`src/rtl/ifq_pkg.sv`:
```
// rtl/ifq_pkg.sv - shared constants and entry type for the instruction fetch queue
package ifq_pkg;

  localparam int IFQ_DEPTH  = 8;
  localparam int IFQ_ADDR_W = 32;
  localparam int IFQ_PTR_W  = $clog2(IFQ_DEPTH);
  localparam int IFQ_CNT_W  = IFQ_PTR_W + 1;

  localparam logic [31:0] NOP_INST = 32'h0000_0013;

  typedef struct packed {
    logic [31:0]           inst;
    logic [IFQ_ADDR_W-1:0] addr;
  } ifq_entry_t;

endpackage

```
`src/rtl/ifq_storage.sv`:
```
// rtl/ifq_storage.sv - entry array with two consecutive write ports and two read ports
module ifq_storage #(
  parameter int DEPTH = 8,
  parameter int W     = 64
) (
  input  logic                     clk,
  input  logic                     we0,
  input  logic                     we1,
  input  logic [$clog2(DEPTH)-1:0] wr_idx0,
  input  logic [$clog2(DEPTH)-1:0] wr_idx1,
  input  logic [W-1:0]             wr_data0,
  input  logic [W-1:0]             wr_data1,
  input  logic [$clog2(DEPTH)-1:0] rd_idx0,
  input  logic [$clog2(DEPTH)-1:0] rd_idx1,
  output logic [W-1:0]             rd_data0,
  output logic [W-1:0]             rd_data1
);

  logic [W-1:0] mem [DEPTH];

  // Contents need no reset: the top gates every read with its valid count.
  always_ff @(posedge clk) begin
    if (we0) mem[wr_idx0] <= wr_data0;
    if (we1) mem[wr_idx1] <= wr_data1;
  end

  assign rd_data0 = mem[rd_idx0];
  assign rd_data1 = mem[rd_idx1];

endmodule

```
`src/rtl/ifq_fetch_queue.sv`:
```
// rtl/ifq_fetch_queue.sv - dual-issue instruction fetch queue; IFQ_BYPASS_EN enables empty-queue bypass
module ifq_fetch_queue
  import ifq_pkg::*;
#(
  parameter int DEPTH  = IFQ_DEPTH,
  parameter int ADDR_W = IFQ_ADDR_W
) (
  input  logic              clk,
  input  logic              rst,
  input  logic              flush_i,
  input  logic              fetchValid_i,
  output logic              fetchReady_o,
  input  logic [ADDR_W-1:0] fetchAddr_i,
  input  logic [63:0]       fetchData_i,
  output logic              way0Valid_o,
  output logic [31:0]       way0Inst_o,
  output logic [ADDR_W-1:0] way0Addr_o,
  output logic              way1Valid_o,
  output logic [31:0]       way1Inst_o,
  output logic [ADDR_W-1:0] way1Addr_o,
  input  logic [1:0]        issueCount_i
);

  localparam int PTR_W = $clog2(DEPTH);
  localparam int CNT_W = PTR_W + 1;
  localparam int EW    = 32 + ADDR_W;

  logic [PTR_W-1:0] rd_ptr, wr_ptr;
  logic [CNT_W-1:0] count;
  logic             enq, single, bypass;
  logic [1:0]       n_in, avail, deq;
  logic [EW-1:0]    in0, in1, st0, st1, e0, e1;

  assign fetchReady_o = (count <= CNT_W'(DEPTH - 2));
  assign enq          = fetchValid_i & fetchReady_o & ~flush_i;
  assign single       = fetchAddr_i[2];
  assign n_in         = single ? 2'd1 : 2'd2;

  // An upper-slot packet carries only its high word, at the packet PC itself.
  assign in0 = single ? {fetchData_i[63:32], fetchAddr_i} : {fetchData_i[31:0], fetchAddr_i};
  assign in1 = {fetchData_i[63:32], fetchAddr_i + ADDR_W'(4)};

`ifdef IFQ_BYPASS_EN
  assign bypass = enq & (count == '0);
`else
  assign bypass = 1'b0;
`endif

  // Issue beyond the visible ways saturates; a flush cancels it outright.
  assign avail = bypass ? n_in : ((count > CNT_W'(1)) ? 2'd2 : count[1:0]);
  assign deq   = flush_i ? 2'd0 : ((issueCount_i > avail) ? avail : issueCount_i);

  always_ff @(posedge clk or posedge rst) begin
    if (rst) begin
      rd_ptr <= '0;
      wr_ptr <= '0;
      count  <= '0;
    end else if (flush_i) begin
      rd_ptr <= '0;
      wr_ptr <= '0;
      count  <= '0;
    end else begin
      wr_ptr <= wr_ptr + (enq ? PTR_W'(n_in) : '0);
      rd_ptr <= rd_ptr + PTR_W'(deq);
      count  <= count + (enq ? CNT_W'(n_in) : '0) - CNT_W'(deq);
    end
  end

  ifq_storage #(.DEPTH(DEPTH), .W(EW)) u_storage (
    .clk      (clk),
    .we0      (enq),
    .we1      (enq & ~single),
    .wr_idx0  (wr_ptr),
    .wr_idx1  (wr_ptr + PTR_W'(1)),
    .wr_data0 (in0),
    .wr_data1 (in1),
    .rd_idx0  (rd_ptr),
    .rd_idx1  (rd_ptr + PTR_W'(1)),
    .rd_data0 (st0),
    .rd_data1 (st1)
  );

  assign e0 = bypass ? in0 : st0;
  assign e1 = bypass ? in1 : st1;

  always_comb begin
    way0Valid_o = bypass | (count != '0);
    way1Valid_o = bypass ? ~single : (count > CNT_W'(1));
    way0Inst_o  = way0Valid_o ? e0[EW-1:ADDR_W] : NOP_INST;
    way0Addr_o  = way0Valid_o ? e0[ADDR_W-1:0] : '0;
    way1Inst_o  = way1Valid_o ? e1[EW-1:ADDR_W] : NOP_INST;
    way1Addr_o  = way1Valid_o ? e1[ADDR_W-1:0] : '0;
  end

endmodule

```
`config.mk`:
```
export PLATFORM = ihp-sg13g2
export DESIGN_NAME = ifq_fetch_queue
export DESIGN_NICKNAME = d
export VERILOG_FILES = /design/src/rtl/ifq_pkg.sv /design/src/rtl/ifq_storage.sv /design/src/rtl/ifq_fetch_queue.sv
export SDC_FILE = /design/constraint.sdc
export NUM_CORES = 1
export LEC_CHECK = 0
export BUFFER_PORTS_ARGS = -buffer_cell sg13g2_buf_1
export CAP_MARGIN = 20
export CORE_MARGIN = 24
export CORE_UTILIZATION = 40
export CTS_BUF_LIST = sg13g2_buf_8
export DETAILED_ROUTE_END_ITERATION = 8
export MAX_ROUTING_LAYER = Metal4
export PLACE_DENSITY = 0.57
export SLEW_MARGIN = 20
export SYNTH_ARGS = -nofsm -noshare
export SYNTH_HDL_FRONTEND = slang
export SYNTH_HIERARCHICAL = 1
export SYNTH_SLANG_ARGS = --single-unit
```
`constraint.sdc`:
```
create_clock -name clk -period 1.8 [get_ports clk]
set_clock_uncertainty 0.1 [all_clocks]
set_input_delay 0.27 -clock clk [delete_from_list [all_inputs] [get_ports clk]]
set_output_delay 0.27 -clock clk [all_outputs]
set_load 0.05 [all_outputs]
```
==> results of run 1 <==
per-stage QoR:
step / util, % / area (µm²) / setup slack, ns
final: 49.4 / 79900 / -0.304
after global routing: 49.4 / 79900 / -0.475
after CTS: 48.8 / 79100 / -0.396
after detailed placement: 46.1 / 74600 / -0.192
after global placement: 46.1 / 74600 / -0.150
after floorplan: - / 69100 / 0.0494
worst max-delay path, delay by kind of cell (launching register included):
kind,cells,cell delay (ns)
flops,1,0.20
buf+inv,4,0.44
mux,2,0.37
simple gates,2,0.15
xor+xnor,1,0.17
path summary, 6_finish.rpt:
kind,start,to,cells past startpoint
worst max-delay path,rd_ptr[0],way1Addr_o[21],9
worst min-delay path,fetchAddr_i[25],u_storage/mem[7][25],4
worst max register to register,count[3],u_storage/mem[3][50],9
worst min register to register,u_storage/mem[7][55],u_storage/mem[7][55],2
max in group asynchronous,rst,rd_ptr[1],3
min in group asynchronous,rst,wr_ptr[0],2
cells in the mapped netlist, types with 20 or more instances:
master    count
a21oi_1     134
and2_1      191
buf_1       115
buf_2        77
buf_4        46
buf_8       106
dfrbpq_1    522
mux2_1     1050
mux4_1      256
nand2_1      20
nor2_1       82
xnor2_1      33
logic make-up after synthesis:
logic type	Yosys count	share of synthesized area, %
AOI/OAI and AO/OA	138	1.93
xor gates and xnor gates	41	0.910
buffers and inverters	378	8.57
DFF	522	39.1
muxes	1314	44.3
other	1	0.0111
and+or+nand+nor	375	5.18
layout make-up:
type	instances	area share [%]
clock inverters	5	0.0363
multi-input cells	1868	43.0
inverters	16	0.111
tie cells	512	4.65
repair buffers	806	17.4
flip-flops and latches	522	32.0
clock buffers	97	2.86
sequential cells by signal, summed over array words and instances (netlist names):
signal	count
wr_ptr	3
u_storage/mem	512
count	4
rd_ptr	3
timing repair:
action | CTS | global route
setup endpoints to repair | 130 | 406
gates resized for setup | 214 | 85
pin swaps | 5 | 10
hold endpoints to repair | 1 | 0
hold buffers | 1 | 0
setup buffers | 25 | 27
power breakdown:
group | switching [mW] | total [mW] | internal (mW)
logic | 7.54 | 17.9 | 10.4
clock network | 3.30 | 7.27 | 3.97
registers | 1.35 | 20.6 | 19.2
routing by layer:
metal | track usage (%) | up-vias
Metal5 | - | -
Metal4 | 0.275 | 0
Metal3 | 16.5 | 440
Metal2 | 24.2 | 11800
Metal1 | - | 12500
==> reports/metrics.cfg, run 1 <==
[critical_path]
critPathMaxFanout=7
crit_type=reg -> out
reg2reg_slack_ns=0.09
slowest_stage=mux4_1
cp.arrival_ns=1.73
cp-end-kind=output port
cpPeakStageDelay_ns=0.23
start_kind=register
crit_chain=nand2_2, xnor2_1, buf_8, buf_16, buf_16, mux4_1, mux2_1, and2_2, buf_8
cp_data_required_time_ns=1.43

[floorplan]
nWellTaps=0
rows=106
initial_core_util_pct=40.4
die_height_um=452
die_w_um=452
die_area_um2=205000
io_pins=233
fp.coreArea_um2=162000

[finish]
drive_above_1_share_pct=18.4
final.fill_count=8711
n_antenna_cell=0
syn_to_final_growth_pct=22.2
mostFrequentLayoutCell=mux2_1
multiInputGateArea_um2=34300
regArea_um2=25600
layout_common_cells=mux2_1, dfrbpq_1, tiehi, buf_8, buf_1
fin_nets=3911
final_cell_count_no_fill=3826

[clock_tree]
htree_levels=4
cts_inserted_buffers=83
path_clk_slew_ns=0.04
cts-root-buf=buf_8
cts_sinks=522
clk_latency_ns=0.39
clockBufferDepth=3
cts_tree=built

[pwr]
power.density_nw_per_um2=573
ir_drop_mv=20.2
fin_total_pwr_mw=45.8
leakage_nw=5850

[yosys]
synth_top_area_share_pct=39.1
syn_avg_cell_area_um2=23.6
yosysWarnings=4
ys.flop_type=dfrbpq_1
synth.top_cells.by_area=dfrbpq_1, mux2_1, mux4_1, buf_8, and2_1
synth_seq_cells=522
synth_cell_types=36
ys_seq_area_share_pct=39.1
synth_area_um2=65400
netlist_instances=2769
post-synth-top-area-cell=dfrbpq_1

[routing]
wl_metal4_um=3650
highest_layer=Metal4
wl_metal2_um=84800
dr.pass1.iters=4
wl_per_cell_um=42.0
post_drt_via_cell_ratio=6.47
antenna_left=0
drt-initial-drc-count=1322
wl_um=161000
vias=24800
drc=0
metal3_length_um=72300

[run]
drv_cap=0

[placed_design]
place_hpwl_um=120000
dp_cells=3673
io_buffers=232
gp_congestion=0.629

[timing]
rsz0062_at_grt=true
hold_violations=0
period_minus_slack_ns=2.10
drv_fanout=1
max_freq_ghz=0.475
setup_viol=128
tns_ns=-26.23
hold_slack_ns=0.133
period_share_pct=117
max-slew-margin-rel_pct=82.7
drv_slew=0
worst_pin_slew_ns=0.434
fin_ws_ns=-0.304

[global_route]
grt_pass1_wl_um=233000
grt_start_max_net_pins=17
grt_pass1_vias=26900
antenna_found_initial=0
grt.total_usage_pct=13.9
overflow=0

[run_status]
violations=fanout limit, setup timing
status=complete, but fails checks

[worst_hold_path]
hp-class=in -> reg

(Power assumes the default switching activity.)
==> run 2, diff against run 1 <==
PLACE_DENSITY = 0.64   (was 0.57)
==> run 2 against run 1 <==
  * The flow still finishes with violations (fanout limit, setup timing)
  * Critical path depth stayed put
  * Combinational power barely moved
  * Worst hold slack gained 0.012 ns
  * Via count fell by 2.1%
  * Clock power shrank 0.8%
  * Sequential share of layout area shrank 0.52 points
  * Utilization up 0.80 points
  * Largest power group unchanged
==> reports/metrics.cfg, run 2 (synthesis results as in run 1) <==
[worst_hold_path]
whs_path_depth=4  ; unchanged
hp-class=in -> reg
worstHoldStart=fetchData_i[38]

[pwr]
p_comb_share_pct=39.4  ; +0.2 points
leakage_nw=5790  ; -0.95%
seqPwrFrac_pct=44.9  ; about the same
p_clk_share_pct=15.7  ; -0.2 points
ir_drop_mv=20.2  ; -0.41%
fin_total_pwr_mw=45.9  ; +0.20%
intPower_mw=33.9  ; +0.83%
power.switching_mw=12.0  ; -1.5%
power.density_nw_per_um2=565  ; -1.4%
swShare_pct=26.2  ; -0.46 points

[clock_tree]
cts-root-buf=buf_8
htree_levels=4  ; unchanged
clk_latency_ns=0.39  ; about the same
clockBufferDepth=3  ; unchanged
cts_inserted_buffers=83  ; unchanged
cts_sinks=522  ; unchanged
path_clk_slew_ns=0.03  ; about the same
cts_tree=built

[timing]
rsz0062_at_grt=true
hold_violations=0  ; unchanged
period_share_pct=119  ; +2.0 points
setup_viol=124  ; -3.1%
fin_ws_ns=-0.340  ; -0.0363 ns
hold_slack_ns=0.145  ; +0.0125 ns
period_minus_slack_ns=2.14  ; +0.0363 ns
worst_pin_slew_ns=0.383  ; -0.0514 ns
drv_slew=0  ; unchanged
max-slew-margin-rel_pct=84.7  ; +2.0 points
max_freq_ghz=0.467  ; -1.7%
drv_fanout=1  ; unchanged

[run]
drv_cap=0  ; unchanged

[routing]
wl_um=153000  ; -4.8%
dr.pass1.iters=5  ; +1
antenna_left=0  ; unchanged
drt-initial-drc-count=1155  ; -13%
post_drt_via_cell_ratio=6.26  ; -3.3%
vias=24200  ; -2.1%
drc=0  ; unchanged
wl_per_cell_um=39.5  ; -5.9%

[critical_path]
critPathMaxFanout=7  ; unchanged
r2r_cells=9  ; unchanged
cp.arrival_ns=1.77  ; +0.04 ns
slowest_stage=mux4_1
start_kind=register
crit_type=reg -> out
startpoint=rd_ptr[0]
cpMostUsedCell=buf_8
timing.rr.start=count[3]
cp_data_required_time_ns=1.43  ; about the same
cp-end-kind=output port
cpPeakStageDelay_ns=0.23  ; about the same
crit_chain=nand2_2, xnor2_1, buf_8, buf_16, buf_1, mux4_1, mux2_2, and2_1, buf_8

[finish]
syn_to_final_growth_pct=24.2
mostFrequentLayoutCell=mux2_1
post-route-util_pct=50.2  ; +0.80 points
drive_above_1_share_pct=19.1  ; +0.72 points
n_antenna_cell=0  ; unchanged
largest_register=u_storage/mem
layout_common_cells=mux2_1, dfrbpq_1, tiehi, buf_8, buf_1
largest_reg_flops=512  ; unchanged
reg.largest.list=u_storage/mem: 512 flops, count: 4 flops
finalInstanceArea_um2=81200  ; +1.6%
fin_nets=3957  ; +1.2%

[run_status]
status=complete, but fails checks
violations=fanout limit, setup timing

[global_route]
grt_pass1_wl_um=221000  ; -4.9%
overflow=0  ; unchanged
grt_pass1_vias=26300  ; -2.1%
grt_start_max_net_pins=17  ; unchanged
grt.total_usage_pct=13.1  ; -0.71 points
antenna_found_initial=0  ; unchanged

[floorplan]
fp.coreArea_um2=162000  ; unchanged
die_w_um=452  ; unchanged
initial_core_util_pct=40.4  ; unchanged
die_area_um2=205000  ; unchanged
nWellTaps=0  ; unchanged
rows=106  ; unchanged
io_pins=233  ; unchanged
die_height_um=452  ; unchanged

[placed_design]
gp_congestion=0.598  ; -5.0%
place_ws_ns=-0.221  ; -0.0281 ns
io_buffers=232  ; unchanged
place_hpwl_um=115000  ; -3.6%
dpl_cell_area_um2=75600  ; +1.4%

[run 2: cell type report]
class / instances / area [µm²]
sequential: 522 / 25600
inverter: 16 / 88.9
timing repair buffer: 852 / 15200
tie: 512 / 3720
multi-input combinational: 1868 / 34300
clock inverter: 4 / 25.4
fill: 8677 / 80700
clock buffer: 97 / 2290
[run 2: worst paths after layout]
check	slack [ns]	to
max reg2reg	0.07	u_storage/mem[5][60]
min	0.15	u_storage/mem[7][38]
min in group asynchronous	0.23	wr_ptr[0]
max in group asynchronous	1.15	count[0]
min reg2reg	0.25	u_storage/mem[7][38]
max	-0.34	way1Addr_o[1]
[run 2: worst max-delay path, delay by kind of cell, from the launching register on]
| kind | cells | cell delay, ns |
|---|---|---|
| xor+xnor | 1 | 0.18 |
| buf+inv | 4 | 0.45 |
| flops | 1 | 0.20 |
| mux | 2 | 0.39 |
| simple gates | 2 | 0.15 |
[run 2: metal layers]
| metal | routed length, µm | global-route usage, % |
|---|---|---|
| Metal2 | 81400 | 22.8 |
| Metal3 | 69000 | 15.9 |
| Metal4 | 2590 | 0.0937 |
| Metal5 | 0 | - |
[run 2: per-stage QoR]
| step | instances | setup TNS, ns |
|---|---|---|
| 2_1_floorplan | 3280 | 0 |
| 3_3_place_gp | 3717 | -46.02 |
| 3_5_place_dp | 3717 | -50.47 |
| 4_1_cts | 3856 | -36.16 |
| 5_1_grt | 3871 | -42.91 |
| 6_report | 3871 | -21.27 |
[run 2: power by group through the flow]
| stage | combinational [mW] | clock, mW | sequential [mW] |
|---|---|---|---|
| floorplan | 11.4 | 0 | 20.2 |
| global placement | 17.1 | 0 | 20.7 |
| detailed placement | 17.2 | 0 | 20.7 |
| finish | 18.1 | 7.21 | 20.6 |
| global route | 19.2 | 7.71 | 20.8 |
| CTS | 18.0 | 7.26 | 20.6 |
[run 2: repair_timing]
action	in CTS	in global routing
resized for setup	232	97
pin swaps	7	7
endpoints found under the setup margin	128	135
hold endpoints to repair	0	4
hold buffers	0	2
setup buffers	40	28
==> run 3, diff against run 2 <==
ABC_AREA = 0   (was not set)
PLACE_DENSITY = 0.62   (was 0.64)
clock period = 2.35 ns   (was 1.8 ns; I/O delays follow)
==> run 3 against run 2 <==
  * The run ends with fanout limit unresolved
  * Critical endpoint is now way1Inst_o[22]
  * Critical path depth up 1
  * Non-clock buffer count down 132
  * Sequential cell count unchanged
  * Global-route usage down 0.20 points
  * Largest cell class unchanged
  * Clock power down 23%
  * Utilization down 4.0 points
  * Register-to-register slack better by 0.25 ns
==> reports/metrics.cfg, run 3 (synthesis results as in run 1) <==
[pwr]
power.switching_mw=9.03  ; -25%
power.density_nw_per_um2=456  ; -19%
intPower_mw=25.1  ; -26%
p_clk_share_pct=16.2  ; +0.5 points
p_comb_share_pct=37.6  ; -1.8 points
swShare_pct=26.5  ; +0.31 points
leakage_nw=5980  ; +3.2%
ir_drop_mv=11.9  ; -41%
seqPwrFrac_pct=46.1  ; +1.2 points

[critical_path]
cpPeakStageDelay_ns=0.24  ; about the same
crit_type=reg -> out
critPathMaxFanout=8  ; +1
crit_chain=nand2_2, xnor2_1, buf_2, buf_16, buf_16, buf_16, mux4_1, mux2_1, and2_1, buf_8
cp-end-kind=output port
start_kind=register
cp.arrival_ns=1.77  ; about the same
cpMostUsedCell=buf_16
r2r_cells=8  ; -1
timing.rr.start=count[3]
timing.rr.end=u_storage/mem[5][23]
cp_data_required_time_ns=1.90  ; +0.47 ns
reg2reg_slack_ns=0.32  ; +0.25 ns
slowest_stage=mux4_1

[routing]
dr.pass1.iters=5  ; unchanged
vias=23800  ; -1.9%
drt-initial-drc-count=1125  ; -2.6%
antenna_left=0  ; unchanged
drc=0  ; unchanged
post_drt_via_cell_ratio=6.35  ; +1.5%
wl_per_cell_um=40.4  ; +2.1%
wl_um=151000  ; -1.4%

[floorplan]
io_pins=233  ; unchanged
nWellTaps=0  ; unchanged
die_area_um2=205000  ; unchanged
die_height_um=452  ; unchanged
initial_core_util_pct=40.4  ; unchanged
die_w_um=452  ; unchanged
rows=106  ; unchanged
fp.coreArea_um2=162000  ; unchanged

[finish]
post-route-util_pct=46.1  ; -4.0 points
syn_to_final_growth_pct=14.3
mostFrequentLayoutCell=mux2_1
n_antenna_cell=0  ; unchanged
fin_nets=3825  ; -3.3%
final_cell_count_no_fill=3739  ; -3.4%
largest_reg_flops=512  ; unchanged
reg.largest.list=u_storage/mem: 512 flops, count: 4 flops
drive_above_1_share_pct=12.7  ; -6.4 points
finalInstanceArea_um2=74700  ; -8.0%
largest_register=u_storage/mem
layout_common_cells=mux2_1, dfrbpq_1, tiehi, buf_1, mux4_1

[timing]
setup_viol=0  ; -100%
worst_pin_slew_ns=0.454  ; +0.0715 ns
period_minus_slack_ns=2.22
max_freq_ghz=0.450
fin_ws_ns=0.127  ; +0.468 ns
rsz0062_at_grt=true
max-slew-margin-rel_pct=81.9  ; -2.9 points
hold_slack_ns=0.197  ; +0.0518 ns
period_share_pct=94.6
drv_slew=0  ; unchanged
drv_fanout=1  ; unchanged
hold_violations=0  ; unchanged

[global_route]
antenna_found_initial=0  ; unchanged
grt_start_max_net_pins=17  ; unchanged
grt_pass1_vias=25600  ; -2.7%
grt.total_usage_pct=12.9  ; -0.20 points
overflow=0  ; unchanged
grt_pass1_wl_um=217000  ; -2.0%

[placed_design]
place_hpwl_um=114000  ; -0.93%
place_ws_ns=-0.110  ; +0.110 ns
gp_congestion=0.607  ; +1.6%
io_buffers=232  ; unchanged
dpl_cell_area_um2=71300  ; -5.7%
dp_cells=3621  ; -2.6%

[clock_tree]
cts_sinks=522  ; unchanged
cts_tree=built
htree_levels=4  ; unchanged
clk_latency_ns=0.39  ; about the same
path_clk_slew_ns=0.04  ; about the same
clockBufferDepth=3  ; unchanged
cts_inserted_buffers=83  ; unchanged
cts-root-buf=buf_8

[run_status]
status=complete, but fails checks
violations=fanout limit

[worst_hold_path]
hold_path_end=u_storage/mem[0][1]
worstHoldStart=fetchAddr_i[1]
whs_path_depth=2  ; -2
hp-class=in -> reg

[run]
drv_cap=0  ; unchanged

run 3: cell count changes in the layout (fill, tap and decap cells not counted), moves of 12 or more:
| cell | change |
|---|---|
| mux2_1 | +12 |
| buf_8 | -140 |
| buf_2 | +36 |
| mux2_2 | -12 |
| buf_1 | +95 |
| and2_1 | +27 |
| and2_2 | -27 |
| buf_16 | -76 |
| buf_4 | -46 |
run 3: final cells by class:
| cell class | count | area (µm²) |
|---|---|---|
| Fill cell | 9213 | 87200 |
| Clock inverter | 4 | 25.4 |
| Tie cell | 512 | 3720 |
| Inverter | 16 | 87.1 |
| Multi-Input combinational cell | 1868 | 34300 |
| Timing Repair Buffer | 720 | 8780 |
| Sequential cell | 522 | 25600 |
| Clock buffer | 97 | 2290 |
run 3: layer usage:
metal / vias to the layer above / routed length (µm) / share of wire [%] / global-route usage [%]
Metal2: 11100 / 79600 / 53 / 22.4
Metal1: 12300 / - / - / -
Metal3: 360 / 68700 / 46 / 15.6
Metal5: - / 0 / 0 / -
Metal4: 0 / 2610 / 1.7 / 0.130
run 3: timing repair:
action                     in CTS  in global routing
setup buffers                   3                 13
setup endpoints to repair     166                159
gates resized for setup        93                 76
hold endpoints to repair        1                  0
hold buffers                    1                  0
pin swaps                       2                  4
run 3: critical path: cells and delay by family, from the launching register on:
family / cells / cell delay (ns)
xor gates and xnor gates: 1 / 0.09
buffers and inverters: 5 / 0.51
DFF: 1 / 0.22
muxes: 2 / 0.40
and+or+nand+nor: 2 / 0.16
run 3: stage by stage:
stage | power, mW | TNS, ns
3_5_place_dp | 28.4 | -5.56
2_1_floorplan | 24.2 | 0
4_1_cts | 34.0 | -0.00126
3_3_place_gp | 28.4 | -2.14
6_report | 34.1 | 0
5_1_grt | 35.5 | -0.559
run 3: worst max-delay path by stage:
stage                        start                   end  slack, ns  depth (start not counted)
floorplan                rd_ptr[0]         way1Inst_o[0]       0.52                          8
global placement    fetchAddr_i[2]  u_storage/mem[5][23]      -0.06                          9
detailed placement  fetchAddr_i[2]  u_storage/mem[5][21]      -0.11                          9
CTS                      rd_ptr[1]        way1Inst_o[22]     -0.001                         10
global route             rd_ptr[0]        way1Inst_o[22]      -0.05                         10
finish                   rd_ptr[1]        way1Inst_o[22]       0.13                         10
run 3: power groups by stage:
| stage | clock network, mW | logic (mW) | registers (mW) |
|---|---|---|---|
| floorplan | 0 | 8.73 | 15.5 |
| global placement | 0 | 12.5 | 15.8 |
| detailed placement | 0 | 12.6 | 15.9 |
| CTS | 5.56 | 12.7 | 15.7 |
| global route | 5.90 | 13.7 | 15.9 |
| finish | 5.53 | 12.8 | 15.7 |
